File: src/rtl/audio_sample_pacer.sv
// Stereo sample FIFO drained at a fixed tick rate into registered PWM duty values.
// Optional: define AUDIO_PACER_UNDERRUN_MUTE_EN to force midscale output on an underrun tick.
module audio_sample_pacer #(
   parameter int DEPTH    = 8,
   parameter int TICK_DIV = 256
) (
   input  logic                     clk,
   input  logic                     aclr,
   input  logic                     enable,
   input  logic                     s_valid,
   input  logic [7:0]               s_left,
   input  logic [7:0]               s_right,
   output logic                     s_ready,
   output logic [7:0]               left_top,
   output logic [7:0]               right_top,
   output logic                     sample_strobe,
   output logic                     underrun,
   input  logic                     underrun_clr,
   output logic [$clog2(DEPTH):0]   fill
);

   localparam int PW = $clog2(DEPTH);
   localparam int CW = (TICK_DIV > 2) ? $clog2(TICK_DIV) : 1;
   localparam logic [CW-1:0] CNT_MAX = CW'(TICK_DIV - 1);
   localparam logic [PW:0]   FULL    = (PW + 1)'(DEPTH);
   localparam logic [7:0]    MID     = 8'h80;

   logic [CW-1:0] cnt_q, cnt_d;
   logic [PW-1:0] wr_ptr_q, wr_ptr_d, rd_ptr_q, rd_ptr_d;
   logic [PW:0]   fill_q, fill_d;
   logic [7:0]    left_q, left_d, right_q, right_d;
   logic          strobe_q, urun_q, urun_d;
   logic [15:0]   mem_q [DEPTH];

   logic tick, push, pop, urun_ev;

   // Pop decisions use registered occupancy only, so a pair pushed on a tick edge is never bypassed.
   always_comb begin
      tick     = enable && (cnt_q == CNT_MAX);
      push     = s_valid && s_ready;
      pop      = tick && (fill_q != '0);
      urun_ev  = tick && (fill_q == '0);

      cnt_d    = '0;
      if (enable && !tick) cnt_d = cnt_q + CW'(1);

      wr_ptr_d = push ? wr_ptr_q + PW'(1) : wr_ptr_q;
      rd_ptr_d = pop  ? rd_ptr_q + PW'(1) : rd_ptr_q;

      fill_d   = fill_q;
      case ({push, pop})
         2'b10:   fill_d = fill_q + (PW + 1)'(1);
         2'b01:   fill_d = fill_q - (PW + 1)'(1);
         default: fill_d = fill_q;
      endcase

      left_d   = left_q;
      right_d  = right_q;
      if (pop) begin
         left_d  = mem_q[rd_ptr_q][15:8];
         right_d = mem_q[rd_ptr_q][7:0];
      end
`ifdef AUDIO_PACER_UNDERRUN_MUTE_EN
      else if (urun_ev) begin
         left_d  = MID;
         right_d = MID;
      end
`else
`endif

      // A coincident clear loses to a new underrun.
      urun_d   = urun_q;
      if (urun_ev)           urun_d = 1'b1;
      else if (underrun_clr) urun_d = 1'b0;
   end

   always_ff @(posedge clk or negedge aclr) begin
      if (!aclr) begin
         cnt_q    <= '0;
         wr_ptr_q <= '0;
         rd_ptr_q <= '0;
         fill_q   <= '0;
         left_q   <= MID;
         right_q  <= MID;
         strobe_q <= 1'b0;
         urun_q   <= 1'b0;
      end else begin
         cnt_q    <= cnt_d;
         wr_ptr_q <= wr_ptr_d;
         rd_ptr_q <= rd_ptr_d;
         fill_q   <= fill_d;
         left_q   <= left_d;
         right_q  <= right_d;
         strobe_q <= pop;
         urun_q   <= urun_d;
      end
   end

   // Storage needs no reset; occupancy and pointers define what is valid.
   always_ff @(posedge clk) begin
      if (push) mem_q[wr_ptr_q] <= {s_left, s_right};
   end

   assign s_ready       = (fill_q < FULL);
   assign fill          = fill_q;
   assign left_top      = left_q;
   assign right_top     = right_q;
   assign sample_strobe = strobe_q;
   assign underrun      = urun_q;

endmodule
File: config.mk
export PLATFORM = asap7
export DESIGN_NAME = audio_sample_pacer
export DESIGN_NICKNAME = d
export VERILOG_FILES = /design/src/rtl/audio_sample_pacer.sv
export SDC_FILE = /design/constraint.sdc
export NUM_CORES = 1
export LEC_CHECK = 0
export BUFFER_PORTS_ARGS = -buffer_cell BUFx2_ASAP7_75t_R
export CAP_MARGIN = 10
export CORE_UTILIZATION = 57
export CORNER = TC
export CTS_BUF_LIST = BUFx2_ASAP7_75t_R BUFx4_ASAP7_75t_R BUFx8_ASAP7_75t_R
export DETAILED_ROUTE_END_ITERATION = 8
export GPL_ROUTABILITY_DRIVEN = 0
export PLACE_DENSITY = 0.8
export SLEW_MARGIN = 30
export SYNTH_ARGS = -nofsm -noshare
export SYNTH_HDL_FRONTEND = slang
export SYNTH_SLANG_ARGS = --single-unit
File: constraint.sdc
# times in ps, capacitances in fF
create_clock -name clk -period 310 [get_ports clk]
set_input_delay 62 -clock clk [delete_from_list [all_inputs] [get_ports clk]]
set_output_delay 62 -clock clk [all_outputs]
set_load 10 [all_outputs]
==> impl_metrics.py, run 1 <==
metrics = {
    "cts": {
        "cts_buffers": 17,
        "cts_buffer_depth": 2,
        "cts_sinks": 164,
        "cts_tree": "built",
        "clkTransAtPathRegs_ps": 18,
        "clk_latency_ps": 80,
        "h-tree-depth": 4,
        "cts_root_buffer": "BUFx4",
    },
    "timing": {
        "fin_skew_ps": 6.561,
        "finalHoldViolations": 0,
        "relSlewSlack_pct": 44.31,
        "rsz0062_at_grt": "yes",
        "post-route-period-util_pct": 102.7,
        "max_freq_ghz": 3.142,
        "setup_violations": 1,
        "hold_slack_ps": 5.014,
        "worstMarginPinSlew_ps": 178.2,
        "drv_slew": 0,
        "setup_slack_ps": -8.307,
        "period_minus_slack_ps": 318.3,
    },
    "power": {
        "p_comb_share_pct": 23.6,
        "power_mw": 1.795,
        "p_seq_share_pct": 51.9,
        "p_int_mw": 1.263,
        "clkPwrFrac_pct": 24.6,
        "sw_frac_of_total_pct": 29.61,
        "leakagePower_nw": 102.4,
        "power.switching_uw": 531.5,
        "vdd.ir_drop.worst_mv": 4.426,
        "powerDensity_mw_per_mm2": 14760,
    },
    "synthesis": {
        "syn_area_sq_um": 109.0,
        "post_synth_num_cell_types": 31,
        "avgSynthCellArea_sq_um": 0.1410,
        "synth_commonest_cells": "NAND2x1 (232), DFFHQNx1 (128), OA21x2 (85), NOR2x1 (50), AO21x1 (49)",
        "synth_area_leader_cell": "DFFHQNx1",
        "synth-seq-cells": 164,
        "yosysMostFrequentCell": "NAND2x1",
        "yosysWarnings": 1,
        "synth.area.top_cells": "DFFHQNx1 (34%), NAND2x1 (19%), DFFASRHQNx1 (13%)",
        "synth_ff_type": "DFFHQNx1",
        "seq_area_frac_synth_pct": 46.76,
        "syn_inst": 773,
        "synth.top_cell.area_share_pct": 34.24,
        "async_flop_share_pct": 21.95,
    },
    "cells_and_area": {
        "fin_util_pct": 65.41,
        "syn_to_final_growth_pct": 11.56,
        "regArea_sq_um": 50.97,
        "diodes": 0,
        "fin_nets": 886,
        "stdcell_count": 977,
        "fillCellCount": 889,
        "layout-drive-gt1-share_pct": 31.70,
        "multi_input_area_sq_um": 52.44,
    },
    "placement": {
        "dp_hpwl_microns": 1350,
        "dp_cells": 942,
        "port_buffers": 43,
    },
    "setup_path": {
        "crit_chain": "OR4x1, OR2x2, NOR3x1, AND2x2, FAx1, BUFx3, INVx2, OR3x1, AND4x2",
        "critical_path_class": "flip-flop to flip-flop",
        "cp_slowest_stage_delay_ps": 62,
        "slowest_stage": "DFFASRHQNx1",
        "cp.arrival_ps": 377,
        "required_ps": 368,
        "worst_setup_path_end_kind": "flip-flop",
        "reg2reg_depth": 9,
        "crit_fanout": 2,
        "cp-start-kind": "flip-flop",
    },
    "global_route": {
        "grt_max_degree": 67,
        "first_global_vias": 6662,
        "gr-total-overflow": 0,
        "track_usage_pct": 10.27,
        "grt_pass1_wl_microns": 3278,
    },
    "drt": {
        "vias": 7176,
        "post_drt_wl_per_cell_microns": 2.108,
        "drc": 0,
        "drt-total-wl_microns": 2060,
        "wl_m2_microns": 794,
        "wl_m4_microns": 211,
        "ant_nets": 0,
        "drt_iter0_drc": 193,
        "top_layer": "M5",
        "m3_length_microns": 1002,
        "drtPass1Iterations": 4,
        "via_per_inst": 7.345,
    },
    "job": {
        "cap_violations": 0,
    },
    "floorplanning": {
        "start_util_pct": 58.64,
        "rows": 50,
        "die_h_microns": 15.83,
        "pin_count": 44,
        "die_area_sq_um": 250.5,
        "coreArea_sq_um": 185.9,
        "die_x_microns": 15.83,
    },
    "status": {
        "status": "finished, violations left",
        "failed_checks": "setup timing",
    },
    "worst_hold_path": {
        "hold_class": "input port to flip-flop",
        "whs_path_depth": 3,
    },
}
-- repair_timing --
| action | 4_1_cts | 5_1_grt |
|---|---|---|
| gates resized for setup | 1 | 2 |
| pin swaps | 3 | 4 |
| cloned | 0 | 1 |
| hold buffers | 0 | 1 |
| setup buffers | 0 | 1 |
| endpoints found under the hold margin | 0 | 5 |
| setup endpoints to repair | 1 | 11 |
-- logic make-up (layout without fill, tap and decap cells) --
family	Yosys count	in the layout	share of synthesized area, %
flip-flops	164	164	46.76
other	1	36	0.04013
AND/OR/NAND/NOR	326	326	26.87
adder cells (fa/ha/maj)	1	1	0.1873
XOR/XNOR	7	7	1.030
buffers and inverters	86	155	5.096
AO/OA/AOI/OAI	188	188	20.01
-- through the flow --
step           instance area (sq um)  setup slack (ps)  setup TNS [ps]
6_report                       121.6            -8.307          -8.307
5_1_grt                        121.6            -15.29          -16.93
4_1_cts                        121.3            -6.155          -6.155
3_5_place_dp                   117.1            -4.779          -4.779
3_3_place_gp                   117.1             1.957               0
2_1_floorplan                  110.7            -51.25          -86.37
-- cell type report --
class,instances,share of cell area [%]
inverters,33,1.223
tie cells,36,1.295
well taps,100,2.398
multi-input cells,522,43.13
repair buffers,90,6.595
clock inverters,10,0.5875
clock buffers,22,2.854
flip-flops and latches,164,41.92
-- layer usage --
layer / GRT usage [%] / vias to the layer above
M7: 0 / -
M3: 19.97 / 448
M1: - / 2743
M5: 2.776 / 0
M4: 2.640 / 51
M6: 0 / 0
M2: 24.84 / 3934
-- final timing paths --
check                             startpoint             to  slack [ps]
worst max-delay path                cnt_q[4]        fill[1]          -8
worst min-delay path            underrun_clr       underrun           5
worst max register to register      cnt_q[4]        fill[1]          -8
worst min register to register   mem_q[3][5]    mem_q[3][5]          67
max in group asynchronous               aclr  sample_strobe         206
min in group asynchronous               aclr   right_top[6]          15
-- flip-flops by register name, summed over array words and instances, names as in the netlist --
register and cells:
sample_strobe 1, right_top 8, wr_ptr_q 3, rd_ptr_q 3, cnt_q 8, left_top 8
underrun 1, fill 4, mem_q 128
-- power by group through the flow --
stage	clock, mW	combinational [mW]	sequential [mW]
after floorplan	0	0.361	0.935
after global placement	0	0.409	0.947
after detailed placement	0	0.417	0.950
after CTS	0.444	0.421	0.931
after global routing	0.461	0.442	0.938
final	0.441	0.423	0.931
-- critical path: cells and delay by family (launching register included) --
kind                     cells  cell delay [ps]
AND/OR/NAND/NOR              6              158
flip-flops                   1               62
adder cells (fa/ha/maj)      1               42
buffers and inverters        2               36
-- cells in the final DEF (no fill, tap or decap), drive strengths merged, types with 2 or more instances in the layout --
cell type	n
NOR2	50
DFFHQN	128
OA31	16
AO33	32
NAND2	232
AND4	5
OR3	5
NOR3	4
DFFASRHQN	36
INV	43
NAND3	3
AO21	50
AND3	7
BUF	112
XNOR2	6
AND2	7
AO32	2
TIEHI	36
OR5	2
OR4	8
OR2	3
OA21	85
Power figures use the tool's default switching activity.
==> run 2: changes to the inputs <==
==> constraint.sdc (replaced) <==
# times in ps, capacitances in fF
create_clock -name clk -period 310 [get_ports clk]
set_input_delay 93 -clock clk [delete_from_list [all_inputs] [get_ports clk]]
set_output_delay 93 -clock clk [all_outputs]
set_load 10 [all_outputs]
==> impl_metrics.py, run 2 (same netlist as run 1, synthesis figures left out) <==
metrics = {
    "status": {
        "status": "finished, violations left",
        "failed_checks": "setup timing",
    },
    "timing": {
        "period_minus_slack_ps": 318.6,
        "drv_slew": 0,
        "setup_slack_ps": -8.588,
        "max_freq_ghz": 3.139,
        "rsz0062_at_grt": "yes",
        "finalHoldViolations": 0,
        "relSlewSlack_pct": 61.27,
        "setup_violations": 1,
        "fin_skew_ps": 6.736,
        "worstMarginPinSlew_ps": 123.9,
        "post-route-period-util_pct": 102.8,
    },
    "setup_path": {
        "required_ps": 372,
        "cp.arrival_ps": 380,
        "cp-start-kind": "flip-flop",
        "worstReg2RegStart": "cnt_q[5]",
        "crit_end": "fill[1]",
        "worstSetupStartpoint": "cnt_q[5]",
        "timing.reg2reg.setup_slack_ps": -9,
        "reg2reg_depth": 9,
        "crit_fanout": 2,
        "r2r_end": "fill[1]",
        "worst_setup_path_end_kind": "flip-flop",
        "critical_path_class": "flip-flop to flip-flop",
    },
    "worst_hold_path": {
        "hold_class": "input port to asynchronous set/reset pin",
    },
    "drt": {
        "wl_m2_microns": 766,
        "drt_iter0_drc": 207,
        "via_per_inst": 7.390,
        "wl_m4_microns": 216,
        "drt-total-wl_microns": 2073,
        "drtPass1Iterations": 4,
        "drc": 0,
        "ant_nets": 0,
        "m3_length_microns": 1041,
        "vias": 7235,
        "post_drt_wl_per_cell_microns": 2.117,
        "top_layer": "M5",
    },
    "cells_and_area": {
        "fin_util_pct": 65.77,
        "diodes": 0,
        "final_common_cell": "NAND2x1",
        "top_register": "mem_q",
        "stdcell_count": 979,
        "fin_nets": 889,
        "fillCellCount": 862,
        "mostFrequentLayoutCells": "NAND2x1 (232), DFFHQNx1 (128), OA21x2 (85), NOR2x1 (50), AO21x1 (49)",
        "largest_register_ff_count": 128,
        "layout-drive-gt1-share_pct": 32.08,
        "syn_to_final_growth_pct": 12.17,
    },
    "power": {
        "clkPwrFrac_pct": 24.2,
        "p_int_mw": 1.278,
        "p_seq_share_pct": 51.8,
        "vdd.ir_drop.worst_mv": 4.998,
        "sw_frac_of_total_pct": 29.18,
        "leakagePower_nw": 104.5,
        "powerDensity_mw_per_mm2": 14760,
        "p_comb_share_pct": 24.0,
        "power.switching_uw": 526.8,
    },
    "floorplanning": {
        "die_area_sq_um": 250.5,
        "die_x_microns": 15.83,
        "start_util_pct": 58.64,
        "rows": 50,
        "die_h_microns": 15.83,
        "pin_count": 44,
        "coreArea_sq_um": 185.9,
    },
    "cts": {
        "cts_sinks": 164,
        "hold_buffers": 0,
        "cts_tree": "built",
        "cts_buffers": 17,
        "clk_latency_ps": 80,
        "cts_buffer_depth": 2,
        "cts_root_buffer": "BUFx4",
        "h-tree-depth": 4,
        "clkTransAtPathRegs_ps": 18,
    },
    "global_route": {
        "first_global_vias": 6615,
        "grt_pass1_wl_microns": 3282,
        "grt_max_degree": 60,
        "track_usage_pct": 10.27,
        "gr-total-overflow": 0,
    },
    "placement": {
        "dp_hpwl_microns": 1360,
        "port_buffers": 43,
        "dp_cells": 941,
    },
    "job": {
        "cap_violations": 0,
    },
}
run 2: power by group through the flow:
stage	combinational [mW]	clock (mW)	sequential, mW
floorplan	0.361	0	0.935
global placement	0.399	0	0.951
detailed placement	0.406	0	0.954
CTS	0.422	0.438	0.935
global route	0.451	0.458	0.942
finish	0.433	0.437	0.935
run 2: worst min-delay path by stage:
stage,slack [ps],endpoint,startpoint,depth (start not counted)
after floorplan,65,mem_q[1][0],mem_q[1][0],2
final,22,left_top[6],aclr,1
after CTS,22,left_top[6],aclr,1
after global placement,66,mem_q[5][0],mem_q[5][0],2
after detailed placement,66,mem_q[5][2],mem_q[5][2],2
after global routing,21,left_top[6],aclr,1
run 2: metrics by stage:
step,instance area [sq um],hold WS [ps],setup slack (ps),TNS (ps),total power [mW]
6_report,122.3,22.36,-8.588,-8.588,1.805
5_1_grt,122.3,20.70,-13.77,-26.93,1.851
4_1_cts,121.8,21.71,0.3731,0,1.795
3_5_place_dp,117.3,66.13,-31.58,-38.72,1.360
3_3_place_gp,117.3,66.10,-27.61,-30.38,1.349
2_1_floorplan,110.7,65.02,-51.25,-86.37,1.296
run 2: layout make-up:
class / instances / area [sq um] / area share (%)
Clock buffer: 25 / 3.689 / 3.017
Tap cell: 100 / 2.916 / 2.385
Sequential cell: 164 / 50.97 / 41.69
Multi-Input combinational cell: 522 / 52.44 / 42.89
Inverter: 33 / 1.545 / 1.264
Tie cell: 36 / 1.575 / 1.288
Timing Repair Buffer: 93 / 8.733 / 7.143
Clock inverter: 6 / 0.3937 / 0.3220
run 2: what timing repair did:
item	in CTS	in global routing
pin swaps	3	0
setup endpoints to repair	5	14
setup buffers	3	4
resized for setup	9	6
run 2: worst max-delay path: stages (launching register included):
cell and delay (ps):
DFFASRHQNx1 61, OR4x1 46, OR2x2 28, NOR3x1 17, AND2x2 25, FAx1 43
BUFx3 28, INVx2 7, OR3x1 14, AND4x2 33
run 2: metal layers:
metal  up-vias  track usage [%]
M4          55            3.132
M7           -                0
M2        3979            23.43
M3         453            21.21
M1        2748                -
M5           0            2.165
M6           0                0
==> run 3: changes to the inputs <==
Settings changed: CORE_UTILIZATION 57 to 55, CTS_BUF_LIST BUFx2_ASAP7_75t_R BUFx4_ASAP7_75t_R BUFx8_ASAP7_75t_R to BUFx4_ASAP7_75t_R BUFx8_ASAP7_75t_R BUFx16f_ASAP7_75t_R, CTS_CLUSTER_SIZE set to 12, PLACE_DENSITY 0.8 to 0.78.
==> impl_metrics.py, run 3 (same netlist as run 1, synthesis figures left out) <==
metrics = {
    "status": {
        "status": "finished, violations left",
        "failed_checks": "setup timing",
    },
    "cells_and_area": {
        "layout-drive-gt1-share_pct": 34.87,
        "fillCellCount": 917,
        "top_register": "mem_q",
        "syn_to_final_growth_pct": 19.03,
        "multi_input_area_sq_um": 52.50,
        "stdcell_count": 1014,
        "diodes": 0,
        "largest_register_ff_count": 128,
        "mostFrequentLayoutCells": "NAND2x1 (231), DFFHQNx1 (128), OA21x2 (85), BUFx3 (67), NOR2x1 (50)",
        "regArea_sq_um": 50.97,
        "fin_nets": 921,
        "final_common_cell": "NAND2x1",
        "finish.instance_area_sq_um": 129.7,
    },
    "job": {
        "cap_violations": 0,
    },
    "drt": {
        "drc": 0,
        "via_per_inst": 7.219,
        "drt_iter0_drc": 198,
        "vias": 7320,
        "post_drt_wl_per_cell_microns": 2.120,
        "drtPass1Iterations": 4,
        "drt-total-wl_microns": 2150,
        "ant_nets": 0,
    },
    "setup_path": {
        "cp-start-kind": "flip-flop",
        "critical_path_class": "flip-flop to primary output",
        "worst_setup_path_end_kind": "primary output",
        "required_ps": 217,
        "crit_fanout": 4,
        "cp.arrival_ps": 235,
    },
    "timing": {
        "max_freq_ghz": 3.052,
        "finalHoldViolations": 0,
        "hold_slack_ps": 0.5903,
        "worstMarginPinSlew_ps": 112.4,
        "post-route-period-util_pct": 105.7,
        "setup_violations": 6,
        "relSlewSlack_pct": 64.89,
        "drv_slew": 0,
        "fin_skew_ps": 6.603,
        "setup_slack_ps": -17.62,
        "period_minus_slack_ps": 327.6,
        "rsz0062_at_grt": "yes",
    },
    "power": {
        "leakagePower_nw": 118.1,
        "powerDensity_mw_per_mm2": 16290,
        "vdd.ir_drop.worst_mv": 5.588,
    },
    "placement": {
        "port_buffers": 43,
        "dp_cells": 945,
        "dp_hpwl_microns": 1366,
        "dpl_cell_area_sq_um": 117.4,
    },
    "floorplanning": {
        "pin_count": 44,
        "coreArea_sq_um": 193.3,
        "die_area_sq_um": 258.5,
        "rows": 51,
        "die_h_microns": 16.08,
        "die_x_microns": 16.08,
        "start_util_pct": 56.38,
    },
    "cts": {
        "cts_buffers": 17,
        "clkTransAtPathRegs_ps": 14,
        "cts_tree": "built",
        "clk_latency_ps": 107,
        "cts_buffer_depth": 2,
        "cts_sinks": 164,
        "cts_root_buffer": "BUFx4",
        "hold_buffers": 0,
        "h-tree-depth": 4,
    },
    "global_route": {
        "gr-total-overflow": 0,
        "track_usage_pct": 9.981,
        "grt_max_degree": 39,
        "grt_pass1_wl_microns": 3353,
        "first_global_vias": 6725,
    },
    "worst_hold_path": {
        "hold_class": "input port to asynchronous set/reset pin",
    },
}
==> run 3: cell types whose count changed in the layout (fill, tap and decap cells not counted), moves of 15 or more <==
| cell | change |
|---|---|
| BUFx2 | -25 |
| BUFx16f | +17 |
| BUFx6f | +15 |
| BUFx3 | +32 |
| BUFx8 | -15 |
==> run 3: metrics by stage <==
step | utilization [%] | total power [mW] | setup TNS (ps) | setup slack, ps
after floorplan | - | 1.296 | -86.37 | -51.25
after global placement | 60.75 | 1.348 | -32.09 | -28.79
after detailed placement | 60.75 | 1.360 | -43.18 | -36.40
after CTS | 65.77 | 2.095 | -61.58 | -14.14
after global routing | 67.11 | 2.166 | -163.2 | -25.25
final | 67.11 | 2.113 | -61.72 | -17.62
==> run 3: final cells by class <==
class / instances / area share, %
Multi-Input combinational cell: 522 / 40.47
Sequential cell: 164 / 39.29
Timing Repair Buffer: 125 / 10.14
Clock buffer: 24 / 4.922
Tap cell: 102 / 2.292
Inverter: 33 / 1.236
Tie cell: 36 / 1.214
Clock inverter: 8 / 0.4495
==> run 3: final timing paths <==
path                                    from            to  slack, ps  cells after the start
worst min-delay path                    aclr   left_top[3]        0.6                      1
worst max-delay path                 fill[3]       fill[3]        -18                      3
worst max register to register      cnt_q[7]       fill[1]        -16                      9
max in group asynchronous               aclr       fill[2]        221                      2
min in group clk                underrun_clr      underrun         11                      3
worst min register to register  mem_q[7][12]  mem_q[7][12]         66                      2
==> run 3: critical path, cell delays in order (launching register included) <==
cell,delay [ps]
DFFASRHQNx1,64
BUFx3,30
INVx3,11
BUFx6f,22
==> run 3: metal layers <==
| layer | GRT usage (%) | wire [microns] | up-vias |
|---|---|---|---|
| M5 | 2.407 | 48 | 0 |
| M3 | 20.38 | 1098 | 421 |
| M2 | 22.82 | 789 | 4034 |
| M6 | 0 | 0 | 0 |
| M7 | 0 | 0 | - |
| M4 | 2.952 | 214 | 52 |
| M1 | - | - | 2813 |
==> run 3: power by group <==
| part | internal [mW] | total [mW] | switching (mW) |
|---|---|---|---|
| clock | 0.445 | 0.707 | 0.263 |
| sequential | 0.820 | 0.938 | 0.118 |
| combinational | 0.261 | 0.468 | 0.207 |
==> run 3: repair_timing <==
action,4_1_cts,5_1_grt
endpoints found under the setup margin,24,33
resized for setup,55,23
setup buffers,17,20
pin swaps,6,5
